This run uses the ASAP7 PDK with modified .lib files. The gates' delay, capacitance and power values were changed, so the results differ from those of the original ASAP7. The other PDK files (.lef, .gds, wire RC) are unchanged.

<file path="config.mk">
export PLATFORM = asap7
export DESIGN_NAME = nibble_add_seq
export DESIGN_NICKNAME = d
export VERILOG_FILES = /design/src/rtl/nibble_add_pkg.sv /design/src/rtl/nibble_add_seq.sv
export SDC_FILE = /design/constraint.sdc
export NUM_CORES = 1
export LEC_CHECK = 0
export BUFFER_PORTS_ARGS = -buffer_cell BUFx2_ASAP7_75t_R
export CELL_PAD_IN_SITES_DETAIL_PLACEMENT = 0
export CELL_PAD_IN_SITES_GLOBAL_PLACEMENT = 2
export CORE_MARGIN = 1
export CORE_UTILIZATION = 35
export CORNER = TC
export CTS_CLUSTER_DIAMETER = 15
export DETAILED_ROUTE_END_ITERATION = 10
export GPL_TIMING_DRIVEN = 0
export PLACE_DENSITY = 0.8
export SYNTH_ARGS = -nofsm -noshare
export SYNTH_HDL_FRONTEND = slang
export SYNTH_SLANG_ARGS = --single-unit
export TC_NLDM_LIB_FILES = /design/modified/asap7sc7p5t_AO_RVT_TT_nldm_211120.lib /design/modified/asap7sc7p5t_INVBUF_RVT_TT_nldm_220122.lib /design/modified/asap7sc7p5t_OA_RVT_TT_nldm_211120.lib /design/modified/asap7sc7p5t_SIMPLE_RVT_TT_nldm_211120.lib /design/modified/asap7sc7p5t_SEQ_RVT_TT_nldm_220123.lib
export TNS_END_PERCENT = 30
</file>
<file path="constraint.sdc">
# times in ps, capacitances in fF
create_clock -name clk -period 500 [get_ports clk]
set_input_delay 50 -clock clk [delete_from_list [all_inputs] [get_ports clk]]
set_output_delay 50 -clock clk [all_outputs]
set_load 2 [all_outputs]
</file>
<file path="src/rtl/nibble_add_pkg.sv">
// Shared types and constants for the nibble-serial add sequencer.
package nibble_add_pkg;

   typedef enum logic [1:0] {
      IDLE,
      RUN,
      DONE
   } state_t;

   localparam int NIB_W = 4;

   // Nibble index width; a single-nibble sequencer still needs one bit.
   function automatic int idx_width(input int nibbles);
      return (nibbles <= 1) ? 1 : $clog2(nibbles);
   endfunction

endpackage

</file>
<file path="src/rtl/nibble_add_seq.sv">
// Multi-nibble add sequencer driving one external 4-bit adder slice, LSB nibble first.
// Optional subtract mode is built when the macro ADDSEQ_SUB_EN is defined.
module nibble_add_seq
   import nibble_add_pkg::*;
#(
   parameter  int NIBBLES = 4,
   localparam int W       = NIB_W * NIBBLES
) (
   input  logic             clk,
   input  logic             rst,
   input  logic             start,
   input  logic [W-1:0]     op_a,
   input  logic [W-1:0]     op_b,
   input  logic             cin,
`ifdef ADDSEQ_SUB_EN
   input  logic             sub,
`endif
   output logic [NIB_W-1:0] add_a,
   output logic [NIB_W-1:0] add_b,
   output logic             add_cin,
   input  logic [NIB_W-1:0] add_s,
   input  logic             add_cout,
   output logic             busy,
   output logic             done,
   output logic [W-1:0]     sum,
   output logic             cout
);

   localparam int               IDX_W = idx_width(NIBBLES);
   localparam logic [IDX_W-1:0] LAST  = IDX_W'(NIBBLES - 1);

   state_t           state;
   logic [W-1:0]     a_reg;
   logic [W-1:0]     b_reg;
   logic             carry;
   logic [IDX_W-1:0] idx;
   logic [NIB_W-1:0] a_nib;
   logic [NIB_W-1:0] b_nib;

`ifdef ADDSEQ_SUB_EN
   logic sub_reg;
`endif

   assign a_nib = a_reg[idx*NIB_W +: NIB_W];
   assign b_nib = b_reg[idx*NIB_W +: NIB_W];

   // Adder inputs come only from registers, so the external slice sees a clean
   // one-cycle window; they are parked at zero whenever no operation is running.
   always_comb begin
      // NOTE: every always_comb output gets a default first so no latch is inferred.
      add_a   = '0;
      add_b   = '0;
      add_cin = 1'b0;
      if (state == RUN) begin
         add_a   = a_nib;
`ifdef ADDSEQ_SUB_EN
         add_b   = sub_reg ? ~b_nib : b_nib;
`else
         add_b   = b_nib;
`endif
         add_cin = carry;
      end
   end

   always_ff @(posedge clk or posedge rst) begin
      if (rst) begin
         // NOTE: the operand registers are reset too; they are few flops and keep
         // the adder inputs deterministic after an aborted run.
         state <= IDLE;
         a_reg <= '0;
         b_reg <= '0;
         carry <= 1'b0;
         idx   <= '0;
         sum   <= '0;
         cout  <= 1'b0;
         busy  <= 1'b0;
         done  <= 1'b0;
`ifdef ADDSEQ_SUB_EN
         sub_reg <= 1'b0;
`endif
      end else begin
         // NOTE: non-blocking assignments throughout, so every branch reads the
         // pre-edge value of idx and carry.
         done <= 1'b0;
         unique case (state)
            IDLE: begin
               if (start) begin
                  a_reg <= op_a;
                  b_reg <= op_b;
                  idx   <= '0;
                  busy  <= 1'b1;
                  state <= RUN;
`ifdef ADDSEQ_SUB_EN
                  sub_reg <= sub;
                  carry   <= sub ? 1'b1 : cin;
`else
                  carry   <= cin;
`endif
               end
            end
            RUN: begin
               sum[idx*NIB_W +: NIB_W] <= add_s;
               carry                   <= add_cout;
               if (idx == LAST) begin
                  cout  <= add_cout;
                  busy  <= 1'b0;
                  done  <= 1'b1;
                  idx   <= '0;
                  state <= DONE;
               end else begin
                  idx <= idx + 1'b1;
               end
            end
            DONE: begin
               state <= IDLE;
            end
            default: begin
               state <= IDLE;
            end
         endcase
      end
   end

endmodule

</file>
<file path="asap7_excerpts/config.mk">
# Excerpt of asap7/config.mk
# A value set with ?= is a default, which the design's own settings replace.
export DONT_USE_CELLS          = *x1p*_ASAP7* *xp*_ASAP7*
export DONT_USE_CELLS          += SDF* ICG*
export IO_PLACER_H             ?= M4
export IO_PLACER_V             ?= M5
export MIN_ROUTING_LAYER       ?= M2
export MIN_CLK_ROUTING_LAYER   ?= M4
export MAX_ROUTING_LAYER       ?= M7
</file>
<file path="asap7_excerpts/tech.lef">
# Excerpt of asap7/lef/asap7_tech_1x_201209.lef
LAYER M2
  TYPE ROUTING ;
  DIRECTION HORIZONTAL ;
  WIDTH 0.018 ;
  PITCH 0.045 0.036 ;
END M2
LAYER M3
  TYPE ROUTING ;
  DIRECTION VERTICAL ;
  PITCH 0.036 ;
  WIDTH 0.018 ;
END M3
LAYER M4
  TYPE ROUTING ;
  DIRECTION HORIZONTAL ;
  PITCH 0.048 ;
  WIDTH 0.024 ;
END M4
LAYER M5
  TYPE ROUTING ;
  DIRECTION VERTICAL ;
  PITCH 0.048 ;
  WIDTH 0.024 ;
END M5
LAYER M6
  TYPE ROUTING ;
  DIRECTION HORIZONTAL ;
  PITCH 0.064 ;
  WIDTH 0.032 ;
END M6
LAYER M7
  TYPE ROUTING ;
  DIRECTION VERTICAL ;
  PITCH 0.064 ;
  WIDTH 0.032 ;
  TYPE ROUTING ;
  DIRECTION VERTICAL ;
END M7
# Excerpt of asap7/lef/asap7sc7p5t_28_R_1x_220121a.lef
SITE asap7sc7p5t
  CLASS CORE ;
  SIZE 0.054 BY 0.270 ;
END asap7sc7p5t
</file>
<file path="asap7_excerpts/setRC.tcl">
# Excerpt of asap7/setRC.tcl
# Resistance in kohm and capacitance in fF, per um of wire. Final timing uses extracted values instead.
set_layer_rc -layer M2 -resistance 4.62311E-02 -capacitance 1.84542E-01
set_layer_rc -layer M3 -resistance 3.63251E-02 -capacitance 1.53955E-01
set_layer_rc -layer M4 -resistance 2.03083E-02 -capacitance 1.89434E-01
set_layer_rc -layer M5 -resistance 1.93005E-02 -capacitance 1.71593E-01
set_layer_rc -layer M6 -resistance 1.18619E-02 -capacitance 1.76146E-01
set_layer_rc -layer M7 -resistance 1.25311E-02 -capacitance 1.47030E-01
set_wire_rc -signal -resistance 3.23151E-02 -capacitance 1.73323E-01
set_wire_rc -clock -resistance 5.13971E-02 -capacitance 1.44549E-01
</file>
<file path="asap7_excerpts/modified/cells.lib">
/* Modified .lib (not the original ASAP7 values) */
/* Excerpt of the modified library that the flow read. Cells: for some kinds of gate, the type with
   the most total area after synthesis of run 1. Some cells of the worst setup path after layout of
   run 1 are included. Delay tables are given for some arcs of that path, cut to the rows and
   columns near its slews and loads. Where several tables fit an arc's edges, the slowest sets its
   delay; tables that set no delay on this path are left out. Further tables are examples, with
   their first few index points only. All files have the units and conditions of the first. Other
   cells, attributes and tables are omitted. */
/* /design/modified/asap7sc7p5t_AO_RVT_TT_nldm_211120.lib (modified) */
library (asap7sc7p5t_AO_RVT_TT_nldm_211120) {
  delay_model : table_lookup;
  capacitive_load_unit (1,ff);
  leakage_power_unit : "1pW";
  time_unit : "1ps";
  voltage_unit : "1V";
  nom_voltage : 0.7;
  lu_table_template (delay_template_7x7_x1) {
    variable_1 : input_net_transition;
    variable_2 : total_output_net_capacitance;
  }
  cell (AO33x2_ASAP7_75t_R) {
    area : 0.1458;
    leakage_power () {
      value : 78.9461;
    }
    pin (Y) {
      direction : output;
      function : "(A1 * A2 * A3) + (B1 * B2 * B3)";
      max_capacitance : 92.16;
      timing () {
        related_pin : "B2";
        timing_sense : positive_unate;
        timing_type : combinational;
        when : "(A1 * A2 * !A3 * B1 * B3)";
        cell_fall (delay_template_7x7_x1) {
          index_1 ("10, 20");
          index_2 ("1.44, 2.88");
          values ( \
            "69.4428, 76.6632", \
            "74.3137, 81.5366" \
          );
        }
      }
    }
    pin (A1) {
      direction : input;
      capacitance : 0.413857;
    }
    pin (A2) {
      direction : input;
      capacitance : 0.360331;
    }
    pin (A3) {
      direction : input;
      capacitance : 0.388219;
    }
    pin (B1) {
      direction : input;
      capacitance : 0.441375;
    }
    pin (B2) {
      direction : input;
      capacitance : 0.393026;
    }
    pin (B3) {
      direction : input;
      capacitance : 0.410789;
    }
  }
}
/* /design/modified/asap7sc7p5t_INVBUF_RVT_TT_nldm_220122.lib (modified) */
library (asap7sc7p5t_INVBUF_RVT_TT_nldm_211120) {
  lu_table_template (delay_template_7x7_x1) {
    variable_1 : input_net_transition;
    variable_2 : total_output_net_capacitance;
  }
  cell (BUFx3_ASAP7_75t_R) {
    area : 0.08748;
    leakage_power () {
      value : 90.0398;
    }
    pin (Y) {
      direction : output;
      function : "A";
      max_capacitance : 92.16;
      timing () {
        related_pin : "A";
        timing_sense : positive_unate;
        timing_type : combinational;
        cell_fall (delay_template_7x7_x1) {
          index_1 ("10, 20, 40");
          index_2 ("1.44, 2.88");
          values ( \
            "32.0826, 35.9912", \
            "38.5394, 42.4137", \
            "49.4001, 53.4758" \
          );
        }
      }
    }
    pin (A) {
      direction : input;
      capacitance : 0.579223;
    }
  }
  cell (INVx1_ASAP7_75t_R) {
    area : 0.04374;
    leakage_power () {
      value : 21.4867;
    }
    pin (Y) {
      direction : output;
      function : "!A";
      max_capacitance : 46.08;
    }
    pin (A) {
      direction : input;
      capacitance : 0.51454;
    }
  }
  cell (INVx3_ASAP7_75t_R) {
    area : 0.0729;
    pin (Y) {
      direction : output;
      function : "!A";
      max_capacitance : 92.16;
      timing () {
        related_pin : "A";
        timing_sense : negative_unate;
        timing_type : combinational;
        cell_rise (delay_template_7x7_x1) {
          index_1 ("20, 40, 80");
          index_2 ("1.44, 2.88, 5.76");
          values ( \
            "14.5222, 18.7937, 25.4654", \
            "19.3269, 25.4529, 34.5746", \
            "25.9476, 34.4142, 46.9498" \
          );
        }
      }
    }
    pin (A) {
      direction : input;
      capacitance : 1.46649;
    }
  }
}
/* /design/modified/asap7sc7p5t_OA_RVT_TT_nldm_211120.lib (modified) */
library (asap7sc7p5t_OA_RVT_TT_nldm_211120) {
  lu_table_template (delay_template_7x7_x1) {
    variable_1 : input_net_transition;
    variable_2 : total_output_net_capacitance;
  }
  power_lut_template (power_template_7x7_x1) {
    variable_1 : input_transition_time;
    variable_2 : total_output_net_capacitance;
  }
  cell (OA21x2_ASAP7_75t_R) {
    area : 0.10206;
    leakage_power () {
      value : 92.4674;
    }
    pin (Y) {
      direction : output;
      function : "(A1 * B) + (A2 * B)";
      max_capacitance : 92.16;
      timing () {
        related_pin : "A1";
        timing_sense : positive_unate;
        timing_type : combinational;
        cell_rise (delay_template_7x7_x1) {
          index_1 ("5, 10");
          index_2 ("1.44, 2.88");
          values ( \
            "31.7627, 37.3162", \
            "34.0529, 39.6026" \
          );
        }
      }
      internal_power () {
        related_pin : "B";
        when : "(!A1 * A2)";
        rise_power (power_template_7x7_x1) {
          index_1 ("5, 10");
          index_2 ("1.44, 2.88");
          values ( \
            "0.140738, 0.147539", \
            "0.137738, 0.144334" \
          );
        }
      }
    }
    pin (A1) {
      direction : input;
      capacitance : 0.488122;
    }
    pin (A2) {
      direction : input;
      capacitance : 0.514704;
    }
    pin (B) {
      direction : input;
      capacitance : 0.503936;
    }
  }
}
/* /design/modified/asap7sc7p5t_SIMPLE_RVT_TT_nldm_211120.lib (modified) */
library (asap7sc7p5t_SIMPLE_RVT_TT_nldm_211120) {
  lu_table_template (delay_template_7x7_x1) {
    variable_1 : input_net_transition;
    variable_2 : total_output_net_capacitance;
  }
  power_lut_template (power_template_7x7_x1) {
    variable_1 : input_transition_time;
    variable_2 : total_output_net_capacitance;
  }
  cell (AND4x1_ASAP7_75t_R) {
    area : 0.10206;
    leakage_power () {
      value : 73.7022;
    }
    pin (Y) {
      direction : output;
      function : "(A * B * C * D)";
      max_capacitance : 46.08;
      timing () {
        related_pin : "A";
        timing_sense : positive_unate;
        timing_type : combinational;
        cell_rise (delay_template_7x7_x1) {
          index_1 ("5, 10");
          index_2 ("0.72, 1.44");
          values ( \
            "37.2468, 43.0809", \
            "38.8432, 44.7272" \
          );
        }
      }
    }
    pin (A) {
      direction : input;
      capacitance : 0.552997;
    }
    pin (B) {
      direction : input;
      capacitance : 0.513845;
    }
    pin (C) {
      direction : input;
      capacitance : 0.510853;
    }
    pin (D) {
      direction : input;
      capacitance : 0.528034;
    }
  }
  cell (NAND2x1_ASAP7_75t_R) {
    area : 0.08748;
    leakage_power () {
      value : 34.6695;
    }
    pin (Y) {
      direction : output;
      function : "(!A) + (!B)";
      max_capacitance : 46.08;
      timing () {
        related_pin : "A";
        timing_sense : negative_unate;
        timing_type : combinational;
        cell_fall (delay_template_7x7_x1) {
          index_1 ("20, 40");
          index_2 ("0.72, 1.44");
          values ( \
            "12.2322, 15.112", \
            "15.2058, 18.7555" \
          );
        }
      }
      internal_power () {
        related_pin : "B";
        rise_power (power_template_7x7_x1) {
          index_1 ("5, 10, 20");
          index_2 ("0.72, 1.44, 2.88");
          values ( \
            "0.182261, 0.189512, 0.195384", \
            "0.175091, 0.180771, 0.187342", \
            "0.167998, 0.17232, 0.178867" \
          );
        }
      }
    }
    pin (A) {
      direction : input;
      capacitance : 0.910968;
    }
    pin (B) {
      direction : input;
      capacitance : 0.911105;
    }
  }
  cell (NOR2x1_ASAP7_75t_R) {
    area : 0.08748;
    leakage_power () {
      value : 32.0045;
    }
    pin (Y) {
      direction : output;
      function : "(!A * !B)";
      max_capacitance : 46.08;
      timing () {
        related_pin : "A";
        timing_sense : negative_unate;
        timing_type : combinational;
        cell_rise (delay_template_7x7_x1) {
          index_1 ("5, 10, 20");
          index_2 ("0.72, 1.44, 2.88");
          values ( \
            "11.3953, 14.84, 21.6263", \
            "13.2414, 16.7134, 23.5349", \
            "16.1725, 20.0359, 26.894" \
          );
        }
      }
    }
    pin (A) {
      direction : input;
      capacitance : 0.901224;
    }
    pin (B) {
      direction : input;
      capacitance : 0.915462;
    }
  }
  cell (OR4x1_ASAP7_75t_R) {
    area : 0.10206;
    leakage_power () {
      value : 46.19;
    }
    pin (Y) {
      direction : output;
      function : "(A) + (B) + (C) + (D)";
      max_capacitance : 46.08;
      timing () {
        related_pin : "A";
        timing_sense : positive_unate;
        timing_type : combinational;
        cell_rise (delay_template_7x7_x1) {
          index_1 ("5, 10, 20");
          index_2 ("0.72, 1.44, 2.88");
          values ( \
            "26.3182, 32.2963, 43.6511", \
            "29.6232, 35.5731, 46.9385", \
            "35.3073, 41.2606, 52.6408" \
          );
        }
      }
    }
    pin (A) {
      direction : input;
      capacitance : 0.488864;
    }
    pin (B) {
      direction : input;
      capacitance : 0.452521;
    }
    pin (C) {
      direction : input;
      capacitance : 0.449177;
    }
    pin (D) {
      direction : input;
      capacitance : 0.46513;
    }
  }
  cell (TIEHIx1_ASAP7_75t_R) {
    area : 0.04374;
    leakage_power () {
      value : 0.727771;
    }
    pin (H) {
      direction : output;
      function : "1";
    }
  }
}
/* /design/modified/asap7sc7p5t_SEQ_RVT_TT_nldm_220123.lib (modified) */
library (asap7sc7p5t_SEQ_RVT_TT_nldm_220123) {
  lu_table_template (delay_template_7x7) {
    variable_1 : input_net_transition;
    variable_2 : total_output_net_capacitance;
  }
  power_lut_template (passive_power_template_7x1) {
    variable_1 : input_transition_time;
  }
  cell (DFFASRHQNx1_ASAP7_75t_R) {
    area : 0.37908;
    leakage_power () {
      value : 181.79;
    }
    pin (QN) {
      direction : output;
      function : "IQN";
      max_capacitance : 46.08;
      timing () {
        related_pin : "CLK";
        timing_sense : non_unate;
        timing_type : rising_edge;
        cell_fall (delay_template_7x7) {
          index_1 ("40, 80");
          index_2 ("2.88, 5.76, 11.52");
          values ( \
            "85.7713, 100.55, 124.351", \
            "94.8142, 109.597, 133.401" \
          );
        }
      }
    }
    pin (CLK) {
      direction : input;
      capacitance : 0.402722;
      internal_power () {
        when : "(!D * !RESETN * !SETN * !QN)";
        rise_power (passive_power_template_7x1) {
          index_1 ("5, 10");
          values ( \
            "0.173559, 0.17167" \
          );
        }
      }
    }
    pin (D) {
      direction : input;
      capacitance : 0.488661;
    }
    pin (RESETN) {
      direction : input;
      capacitance : 0.643617;
    }
    pin (SETN) {
      direction : input;
      capacitance : 0.939122;
    }
    ff (IQN,IQNN) {
      clear : "!SETN";
      clocked_on : "CLK";
      next_state : "!D";
      preset : "!RESETN";
    }
  }
}
</file>
The following results are with the modified .lib, not the original.
### Word-level counts from Yosys, hierarchy flattened

Index checks and enable logic that the tools add are counted.

| storage, ports and cells | value |
|---|---|
| output and inout port bits | 28 |
| word-level logic and storage cells | 43 |
| bits in writable memories | 0 |
| memory bits (read-only) | 0 |
| flip-flop bits (word level) | 56 |
| memories | 0 |
| input port bits | 41 |
| latch bits | 0 |

| cells by class | value |
|---|---|
| add/sub/neg operators | 2 |
| equal/unequal tests | 4 |
| order comparisons | 0 |
| muxes and demuxes | 17 |
| shifts and indexed selects | 4 |
| bitwise logic cells | 0 |
| reductions and logical operators | 7 |
| div/mod/pow operators | 0 |
| multipliers | 0 |

Operator list:

| operator | count |
|---|---|
| $neg A4 Y34 | 1 |
| $shift A4 B34 Y16 const A | 1 |
| $shiftx A4 B34 Y16 | 1 |
| $shiftx A16 B5 Y4 | 2 |
| $bwmux W16 | 1 |
| $mux W2 | 4 |
| $mux W4 | 2 |
| $pmux W2 S2 | 2 |
| $reduce_and A2 Y1 | 4 |
| $mux W1 | 6 |
| $pmux W1 S2 | 2 |
| $reduce_and A3 Y1 | 1 |
| $add A2 B1 Y2 const B | 1 |
| $eq A2 B1 Y1 const B | 1 |
| $eq A2 B2 Y1 const B | 1 |
| $logic_not A2 Y1 | 1 |
| $ne A2 B1 Y1 const B | 1 |
| $ne A2 B2 Y1 const B | 1 |
| $reduce_bool A2 Y1 | 1 |

### Longest topological paths before layout

Gate-level depths: netlist of run 1.

| logic depth | value |
|---|---|
| depth in word-level cells | 3 |
| mapped depth | 5 |
| mapped depth without buffers | 3 |

### Worst setup path after synthesis of run 1

No wires, ideal clock.

| timing path | value |
|---|---|
| path kind | register -> output |
| start | register state[1] |
| end | output port add_a[0] |
| arrival time | 292.2 ps |
| setup slack | 157.8 ps |
| cell stages (with the launch flop) | 5 |
| buffers on the path | 2 |
| cell sequence | DFFASRHQNx1 > BUFx3 > AND3x1 > AO33x2 > BUFx3 |

| on the way | value |
|---|---|
| longest elaborated chain between the ends | 2 |

Ends and longest elaborated chain:

| item | line | text |
|---|---|---|
| start: declaration | nibble_add_seq.sv:32 | `state_t state;` |
| start signal: assignment | nibble_add_seq.sv:69 | `state <= IDLE;` |
| start signal: assignment | nibble_add_seq.sv:92 | `state <= RUN;` |
| start signal: assignment | nibble_add_seq.sv:109 | `state <= DONE;` |
| $eq A2 B1 Y1 | nibble_add_seq.sv:54 | `if (state == RUN) begin` |
| $mux W4 | nibble_add_seq.sv:54 |  |
| end: declaration | nibble_add_seq.sv:18 | `output logic [NIB_W-1:0] add_a,` |

Every way passes these cells.

### Worst setup path in the final report of run 1

| timing path | value |
|---|---|
| start | register idx[1] |
| end | output port add_b[0] |

| on the way | value |
|---|---|
| longest elaborated chain between the ends | 2 |

Ends and longest elaborated chain:

| item | line | text |
|---|---|---|
| start: declaration | nibble_add_seq.sv:36 | `logic [IDX_W-1:0] idx;` |
| start signal: assignment | nibble_add_seq.sv:111 | `idx <= idx + 1'b1;` |
| $shiftx A16 B5 Y4 | nibble_add_seq.sv:45 | `assign b_nib = b_reg[idx*NIB_W +: NIB_W];` |
| $mux W4 | nibble_add_seq.sv:54 |  |
| end: declaration | nibble_add_seq.sv:19 | `output logic [NIB_W-1:0] add_b,` |

Every way passes these cells.

### Use of the excerpt's cells after synthesis of run 1

Cells by type:

| cell type | count | area of all instances (um^2) |
|---|---|---|
| DFFASRHQNx1 | 56 | 21.228 |
| NAND2x1 | 65 | 5.686 |
| OA21x2 | 42 | 4.287 |
| AO33x2 | 8 | 1.166 |
| BUFx3 | 12 | 1.050 |
| INVx1 | 23 | 1.006 |
| AND4x1 | 7 | 0.714 |
| OR4x1 | 6 | 0.612 |
| NOR2x1 | 2 | 0.175 |
| INVx3 | 2 | 0.146 |
| TIEHIx1 | 1 | 0.044 |
| types not in the excerpt (14) | 47 | 4.403 |
| all cells | 271 | 40.518 |

### Worst setup path after layout of run 1, arc by arc

Loads are pin plus wire capacitance. Wire resistance can move a delay away from a plain table lookup.

| start of the path | value |
|---|---|
| path kind | register -> output |
| clock arrival at the launching flip-flop | 106.1 ps |

Arcs:

| cell type | timing arc | edge in and out | input wire delay (ps) | input transition (ps) | fanout | load capacitance (fF) | cell delay (ps) | arrival at the output (ps) |
|---|---|---|---|---|---|---|---|---|
| DFFASRHQNx1 | CLK -> QN | rise -> fall | 0.0 | 46.0 | 4 | 3.45 | 89.9 | 196.0 |
| INVx3 | A -> Y | fall -> rise | 0.5 | 47.2 | 4 | 4.69 | 33.0 | 229.5 |
| BUFx6f | A -> Y | rise -> rise | 0.3 | 39.8 | 10 | 10.10 | 52.2 | 282.1 |
| NAND2x1 | A -> Y | rise -> fall | 2.3 | 37.1 | 1 | 0.60 | 14.2 | 298.6 |
| AO33x2 | B2 -> Y | fall -> fall | 0.1 | 15.2 | 1 | 0.77 | 68.6 | 367.2 |
| BUFx3 | A -> Y | fall -> fall | 0.1 | 22.2 | 1 | 0.62 | 37.5 | 404.8 |
| BUFx2 | A -> Y | fall -> fall | 0.1 | 11.4 | 1 | 2.32 | 39.3 | 444.1 |

| at the end point | value |
|---|---|
| arrival time | 444.5 ps |
| data required time | 450.0 ps |
| setup slack | 5.5 ps |

The following results are with the modified .lib, not the original.
==> reports/metrics.cfg, run 1 <==
[detailed_routing]
drt-pass1-iter-count = 3
initialDrtViolationCount = 37
via_count = 2965
wl_m2_um = 334
routedWlPerCell_um = 1.63
viasPerCell = 5.71
drtAntennaViolNets = 0
wirelength_um = 845
m3_length_um = 423
drcViolationCount = 0
route.m4.wl_um = 58

[die]
num_rows = 39
start_util = 0.360
ios = 69
die_h_um = 12.8
coreArea_um2 = 113
die_x_um = 12.8
dieArea_um2 = 163

[global_routing]
grt_use_m2 = 0.141
grt_pass1_wl_mm = 1.34
grt_start_max_net_pins = 24
gr-usage-m3 = 0.134
use_m4 = 0.0238
gr-total-overflow = 0
grt.busiest_layer = M2
grt_pass1_vias = 2836
grt_usage = 0.0649

[layout]
fin_nets = 482
final_cell_mix = 111 x BUFx2, 65 x NAND2x1, 56 x DFFASRHQNx1, 56 x TIEHIx1, 42 x OA21x2
fin_area_um2 = 54.7
final_common_cell = BUFx2
final_util = 0.486
layout-drive-gt1-share = 0.456
n_antenna_cell = 0
synthToLayoutAreaGrowth_pct = 35.0

[yosys]
ys_seq_elements = 56
synth.avg_cell_area_um2 = 0.150
synth_comb_area_leader = simple AND/OR/NAND/NOR gates
synth_area_um2 = 40.5
synth_compound_area_frac = 0.169
synthXorXnorAreaFrac = 0
synth.top_cells.by_area = DFFASRHQNx1 52%, NAND2x1 14%, OA21x2 11%
synth_largest_area_cell = DFFASRHQNx1
synth_cell_types = 25
synth_top_area_frac = 0.524
ys_seq_area_frac = 0.524
syn_inst = 271
synthAdderAreaFrac = 0
yosys.area_share.simple = 0.219
yosysWarnings = 1

[place]
gp_congestion = 0.519
io_buffers = 68
postPlaceCellArea_um2 = 50.7
dp_hpwl_um = 637

[sta]
min_period_ps = 494
fin_worst_skew_ps = 5.66
fmax_ghz = 2.02
drv_slew = 0
worstMarginPinSlew_ps = 98.3
finalHoldViolCount = 0
relSlewSlack = 0.693
period_share = 0.989
grt_setup_unrepaired = yes
finalSetupViolations = 0

[setup_path]
crit_type = register to output port
critPathMaxFanout = 10
cp.required_ps = 450
crit_arrival_ps = 444
end_kind = output port
worst_setup_path_start_kind = register

[pwr]
ir_drop_v = 0.00337
power_mw = 0.570
p_leak_nw = 18.9
powerDensity_mw_per_mm2 = 10400

[run_status]
status = finished clean

[clock_tree]
cts.sinks = 56
clk_pin_slew_ps = 46
max-clock-path-buffers = 2
cts_htree_levels = 2
root_buffer = BUFx4
cts_tree = done
clock_latency_ps = 106
cts_buffers = 5

[run]
timing.max_cap.violations = 0

[worst_hold_path]
hold_class = primary input to register

[final cells by class]
cell class	count	area, um2
well taps	78	2.27
inverters	26	1.24
fillers	671	57.9
plain buffers	25	2.30
multi-input cells	161	15.8
tie cells	56	2.45
clock buffers	7	0.787
flip-flops and latches	56	21.2
repair buffers	110	8.57
[what timing repair did]
item,CTS,global route
pin swaps,0,3
resized for setup,9,4
setup endpoints to repair,8,8
hold endpoints to repair,47,0
hold buffers,34,0
setup buffers,6,0
gates cloned,0,0
[per-layer routing]
layer,share of wire,vias up
M5,0.033,0
M6,0,0
M4,0.069,36
M7,0,-
M2,0.40,1624
M3,0.50,124
M1,-,1181
[metrics by stage]
step	setup TNS, ps	std cells	worst slack (ps)	hold WS [ps]
floorplan	0	326	158	68.3
global placement	0	472	84.1	71.4
detailed placement	0	474	85.3	72.8
CTS	0	520	0.152	3.65
global route	-74.6	519	-13.3	2.38
finish	0	519	5.54	5.80
[power breakdown]
part / switching [mW] / internal [mW] / total [mW]
clock: 0.0352 / 0.0145 / 0.0497
sequential: 0.0403 / 0.147 / 0.188
combinational: 0.176 / 0.156 / 0.332
total: 0.252 / 0.318 / 0.570
[cells in the mapped netlist (all sizes together)]
cell type	instances
AND2	2
AND3	9
AND4	7
AO21	10
AO221	2
AO33	8
AOI21	1
BUF	27
DFFASRHQN	56
INV	26
NAND2	65
NAND3	1
NOR2	2
OA21	42
OAI21	1
OR2	1
OR4	6
OR5	4
TIEHI	1
[final timing paths]
kind / to / slack, ps / cells after the start / from
hold reg to reg: busy / 70 / 1 / busy
setup reg to reg: b_reg[12] / 115 / 5 / state[1]
hold / removal: sum[7] / 6 / 3 / add_s[3]
setup / recovery: add_b[0] / 6 / 6 / idx[1]
max in group asynchronous: a_reg[7] / 314 / 6 / rst
min in group asynchronous: b_reg[10] / 31 / 4 / rst
[worst max-delay path, cell delays in order, from the launching register on]
cell,delay [ps]
DFFASRHQNx1,90
INVx3,33
BUFx6f,52
NAND2x1,14
AO33x2,69
BUFx3,37
BUFx2,39
[logic make-up (layout without fill, tap and decap cells)]
group / count (synthesis) / after routing
other cells: 1 / 56
buf+inv: 53 / 168
compound gates: 64 / 64
simple gates: 97 / 97
flops: 56 / 56
Note: power is estimated with default switching activity, not from simulation.
==> inputs of run 2 (changes only) <==
--- a/config.mk
+++ b/config.mk
@@ -5,7 +5,7 @@
 export SDC_FILE = /design/constraint.sdc
 export NUM_CORES = 1
 export LEC_CHECK = 0
-export BUFFER_PORTS_ARGS = -buffer_cell BUFx2_ASAP7_75t_R
+export BUFFER_PORTS_ARGS = -buffer_cell BUFx3_ASAP7_75t_R
 export CELL_PAD_IN_SITES_DETAIL_PLACEMENT = 0
 export CELL_PAD_IN_SITES_GLOBAL_PLACEMENT = 2
 export CORE_MARGIN = 1
The following results are with the modified .lib, not the original.
==> reports/metrics.cfg, run 2 (synthesis gave the netlist of run 1 again) <==
[run_status]
status = finished clean

[clock_tree]
clock_latency_ps = 108  ; +2 ps
cts.sinks = 56  ; unchanged
max-clock-path-buffers = 2  ; unchanged
cts_buffers = 5  ; unchanged
root_buffer = BUFx4
cts_tree = done
cts_htree_levels = 2  ; unchanged
clk_pin_slew_ps = 48  ; +2 ps

[setup_path]
critPathMaxFanout = 10  ; unchanged
crit_arrival_ps = 445  ; about the same
cpMaxStageDelayCell = DFFASRHQNx1
worst_setup_path_start_kind = register
crit_type = register to output port
end_kind = output port
crit_path_cell_trace = BUFx2, NAND2x1, AO33x2, BUFx3, BUFx4f
cp_num_buf_inv = 3  ; -1
cp.required_ps = 450  ; about the same
crit_family = buffers and inverters
max_stage_delay_ps = 89  ; about the same

[place]
dp.cells = 474  ; unchanged
gp_congestion = 0.514  ; -0.83%
dp_slack_ps = 87.3  ; +2.00 ps
postPlaceCellArea_um2 = 51.7  ; +2.0%
dp_hpwl_um = 640  ; +0.58%
io_buffers = 68  ; unchanged

[run]
timing.max_cap.violations = 0  ; unchanged

[sta]
relSlewSlack = 0.694  ; +0.00153
fin_ws_ps = 4.94  ; -0.603 ps
fin_worst_skew_ps = 7.17  ; +1.51 ps
min_period_ps = 495  ; +0.603 ps
worstMarginPinSlew_ps = 97.8  ; -0.489 ps
fmax_ghz = 2.02  ; -0.12%
drv_slew = 0  ; unchanged
finalHoldViolCount = 0  ; unchanged
period_share = 0.990  ; +0.00121
grt_setup_unrepaired = yes
hold_ws_ps = 4.53  ; -1.27 ps
fin_tns_setup_ps = 0  ; unchanged
finalSetupViolations = 0  ; unchanged

[pwr]
p_leak_nw = 20.2  ; +6.8%
powerDensity_mw_per_mm2 = 10300  ; -0.79%
ir_drop_v = 0.00312  ; -7.4%
power_mw = 0.580  ; +1.8%

[detailed_routing]
wl_m2_um = 337  ; +0.90%
via_count = 2984  ; +0.64%
routedWlPerCell_um = 1.62  ; -0.32%
drcViolationCount = 0  ; unchanged
initialDrtViolationCount = 55  ; +49%
route.m4.wl_um = 61  ; +5.2%
drt-pass1-iter-count = 4  ; +1
wirelength_um = 852  ; +0.83%
m3_length_um = 424  ; +0.24%
drtAntennaViolNets = 0  ; unchanged
viasPerCell = 5.68  ; -0.51%

[global_routing]
gr-total-overflow = 0  ; unchanged
grt_usage = 0.0655  ; +0.000577
grt_pass1_wl_mm = 1.36  ; +1.3%
grt_start_max_net_pins = 24  ; unchanged
grt_pass1_vias = 2950  ; +4.0%

[layout]
n_antenna_cell = 0  ; unchanged
layout-drive-gt1-share = 0.463  ; +0.00730
fin_nets = 488  ; +1.2%
final_util = 0.498  ; +0.0126
fillers = 633  ; -5.7%
final_common_cell = BUFx3
stdcell_count = 525  ; +1.2%
fin_area_um2 = 56.1  ; +2.6%
final_cell_mix = 87 x BUFx3, 65 x NAND2x1, 56 x DFFASRHQNx1, 56 x TIEHIx1, 48 x BUFx2
synthToLayoutAreaGrowth_pct = 38.5

[die]
die_h_um = 12.8  ; unchanged
ios = 69  ; unchanged
dieArea_um2 = 163  ; unchanged
num_rows = 39  ; unchanged
die_x_um = 12.8  ; unchanged
start_util = 0.360  ; unchanged
coreArea_um2 = 113  ; unchanged

[worst_hold_path]
hold_class = primary input to register

==> run 2: final timing paths <==
check / from / to / slack (ps) / cells after the start
setup reg to reg: state[1] / a_reg[7] / 110 / 5
min in group asynchronous: rst / b_reg[1] / 29 / 4
max in group asynchronous: rst / a_reg[7] / 321 / 6
hold / removal: add_s[2] / sum[6] / 5 / 3
hold reg to reg: busy / busy / 69 / 1
setup / recovery: idx[1] / add_b[1] / 5 / 5
==> run 2: final cells by class <==
class / count / area (um2) / area share
Tap cell: 78 / 2.27 / 0.0405
Timing Repair Buffer: 116 / 9.97 / 0.178
Multi-Input combinational cell: 161 / 15.8 / 0.282
Buffer: 25 / 2.30 / 0.0410
Clock buffer: 6 / 0.714 / 0.0127
Clock inverter: 1 / 0.0875 / 0.00156
Inverter: 26 / 1.24 / 0.0221
Sequential cell: 56 / 21.2 / 0.378
Tie cell: 56 / 2.45 / 0.0436
==> run 2: what timing repair did <==
| item | CTS | global route |
|---|---|---|
| setup buffers | 5 | 3 |
| hold buffers | 36 | 2 |
| endpoints found under the setup margin | 8 | 8 |
| gates cloned | 0 | 0 |
| resized for setup | 9 | 1 |
| hold endpoints to repair | 49 | 2 |
| pin swaps | 0 | 1 |
==> run 2: layer usage <==
metal	track usage	up-vias	share of wire
M2	0.142	1622	0.40
M1	-	1193	-
M5	0.0208	0	0.034
M3	0.133	130	0.50
M4	0.0257	39	0.072
M7	0	-	0
M6	0	0	0
==> run 2: worst reg2reg max path, stage delays in order, from the launching register on <==
cell and delay (ps):
DFFASRHQNx1 91, BUFx3 60, NAND3x1 30, BUFx3 63
BUFx2 76, OA21x2 51
==> run 2: power by group <==
part / total [mW] / leakage [nW] / internal [mW] / switching (mW)
clock: 0.0503 / 0.441 / 0.0141 / 0.0362
sequential: 0.188 / 6.49 / 0.147 / 0.0406
combinational: 0.342 / 13.3 / 0.164 / 0.177
==> inputs of run 3 (changes only) <==
--- a/config.mk
+++ b/config.mk
@@ -6,15 +6,16 @@
 export NUM_CORES = 1
 export LEC_CHECK = 0
 export BUFFER_PORTS_ARGS = -buffer_cell BUFx3_ASAP7_75t_R
+export CAP_MARGIN = 10
 export CELL_PAD_IN_SITES_DETAIL_PLACEMENT = 0
 export CELL_PAD_IN_SITES_GLOBAL_PLACEMENT = 2
 export CORE_MARGIN = 1
-export CORE_UTILIZATION = 35
+export CORE_UTILIZATION = 39
 export CORNER = TC
 export CTS_CLUSTER_DIAMETER = 15
 export DETAILED_ROUTE_END_ITERATION = 10
 export GPL_TIMING_DRIVEN = 0
-export PLACE_DENSITY = 0.8
+export PLACE_DENSITY = 0.88
 export SYNTH_ARGS = -nofsm -noshare
 export SYNTH_HDL_FRONTEND = slang
 export SYNTH_SLANG_ARGS = --single-unit
The following results are with the modified .lib, not the original.
==> reports/metrics.cfg, run 3 (synthesis gave the netlist of run 1 again) <==
[detailed_routing]
drtAntennaViolNets = 0  ; unchanged
m3_length_um = 445  ; +5.0%
wl_m2_um = 329  ; -2.4%
routedWlPerCell_um = 1.61  ; -0.89%
drt-pass1-iter-count = 4  ; unchanged
wirelength_um = 883  ; +3.6%
initialDrtViolationCount = 32  ; -42%
drcViolationCount = 0  ; unchanged
via_count = 3272  ; +9.7%
route.m4.wl_um = 65  ; +6.6%
viasPerCell = 5.96  ; +4.9%

[clock_tree]
cts.sinks = 56  ; unchanged
max-clock-path-buffers = 2  ; unchanged
cts_tree = done
clock_latency_ps = 109  ; about the same
cts_buffers = 5  ; unchanged
cts_htree_levels = 2  ; unchanged
clk_pin_slew_ps = 89  ; +41 ps
root_buffer = BUFx2

[setup_path]
crit_family = buffers and inverters
crit_type = register to output port
cpMaxStageDelayCell = DFFASRHQNx1
end_kind = output port
crit_cells = 6  ; +1
max_stage_delay_ps = 100  ; +12 ps
cp_num_buf_inv = 4  ; +1
worst_r2r_startpoint = state[1]
critPathMaxFanout = 6  ; -4
crit_arrival_ps = 452  ; +7 ps
regToRegEndpoint = a_reg[15]
rrSetupSlack_ps = 54  ; -56 ps
r2r_cells = 6  ; +1
worst_setup_path_start_kind = register
cp-startpoint = idx[1]
cp_common_cell = BUFx3
cp.required_ps = 450  ; about the same
crit_path_cell_trace = INVx4, BUFx6f, NAND2x1, AO33x2, BUFx3, BUFx3
endpoint = add_b[3]

[worst_hold_path]
hold_class = primary input to register
holdPathStages = 3  ; unchanged

[place]
gp_congestion = 0.528  ; +2.6%
dp_hpwl_um = 621  ; -3.0%
postPlaceCellArea_um2 = 51.6  ; -0.17%
io_buffers = 68  ; unchanged

[sta]
worstMarginPinSlew_ps = 97.3  ; -0.561 ps
fin_tns_setup_ps = -4.92  ; -4.92 ps
finalSetupViolations = 5  ; +5
period_share = 1.00  ; +0.0139
finalHoldViolCount = 0  ; unchanged
fin_ws_ps = -2.00  ; -6.94 ps
fmax_ghz = 1.99  ; -1.4%
min_period_ps = 502  ; +6.94 ps
fin_worst_skew_ps = 13.3  ; +6.14 ps
drv_slew = 0  ; unchanged
relSlewSlack = 0.696  ; +0.00175
grt_setup_unrepaired = yes

[pwr]
powerDensity_mw_per_mm2 = 10000  ; -3.2%
ir_drop_v = 0.00274  ; -12%
p_leak_nw = 21.2  ; +4.8%

[run]
timing.max_cap.violations = 0  ; unchanged

[run_status]
failed_checks = negative setup slack
status = finished with violations

[die]
ios = 69  ; unchanged
start_util = 0.400  ; +0.0396
coreArea_um2 = 101  ; -9.9%
die_x_um = 12.2  ; -4.4%
die_h_um = 12.2  ; -4.4%
num_rows = 37  ; -5.1%
dieArea_um2 = 149  ; -8.7%

[global_routing]
grt_pass1_vias = 3148  ; +6.7%
grt_start_max_net_pins = 25  ; +4.2%
grt_usage = 0.0740  ; +0.00849
gr-total-overflow = 0  ; unchanged
grt_pass1_wl_mm = 1.43  ; +5.4%

[layout]
final_cell_mix = 84 x BUFx2, 80 x BUFx3, 65 x NAND2x1
final_common_cell = BUFx2
n_antenna_cell = 0  ; unchanged
final_util = 0.574  ; +0.0760
synthToLayoutAreaGrowth_pct = 43.8
fin_nets = 515  ; +5.5%
layout-drive-gt1-share = 0.495  ; +0.0316
fin_area_um2 = 58.3  ; +3.8%

## run 3: cell count changes in the layout (fill, tap and decap cells not counted), moves of 2 or more
cell,previous run,this run
BUFx4,5,1
BUFx3,87,80
BUFx6f,1,3
BUFx2,48,84
## run 3: power breakdown
| part | internal, mW | switching (mW) |
|---|---|---|
| clock | 0.0109 | 0.0390 |
| sequential | 0.148 | 0.0410 |
| combinational | 0.165 | 0.179 |
## run 3: timing repair
item	4_1_cts	5_1_grt
endpoints found under the hold margin	56	14
setup endpoints to repair	8	7
cloned	1	1
hold buffers	56	14
resized for setup	18	1
setup buffers	4	0
## run 3: through the flow
step	worst slack, ps	total power, mW	hold WS [ps]	cells
floorplan	158	0.446	68.3	326
global placement	91.8	0.520	71.7	468
detailed placement	87.9	0.523	72.2	470
CTS	-7.89	0.590	0.0652	537
global route	-16.7	0.612	0.559	549
finish	-2.00	0.583	8.26	549
## run 3: worst min path at each step
stage	start	endpoint	slack, ps
3_5_place_dp	busy	busy	72
6_report	op_a[11]	a_reg[11]	8
2_1_floorplan	busy	busy	68
4_1_cts	op_b[7]	b_reg[7]	0.07
3_3_place_gp	busy	busy	72
5_1_grt	op_a[11]	a_reg[11]	0.6
## run 3: tightest hold or removal path: stages
cell,delay [ps]
BUFx2,26
BUFx3,32
OA21x2,35
## run 3: metal layers
metal	vias up	global-route usage	part of all wire
M4	51	0.0179	0.074
M1	1248	-	-
M3	181	0.155	0.50
M5	0	0.0265	0.048
M2	1792	0.162	0.37
M6	0	0	0
M7	-	0	0
## run 3: final cells by class
class,instances,area [um2]
multi-input combinational,161,16.0
sequential,56,21.2
tap,74,2.16
clock inverter,2,0.160
clock buffer,6,0.569
fill,563,43.2
tie,56,2.45
buffer,22,2.23
inverter,26,1.25
timing repair buffer,146,12.3
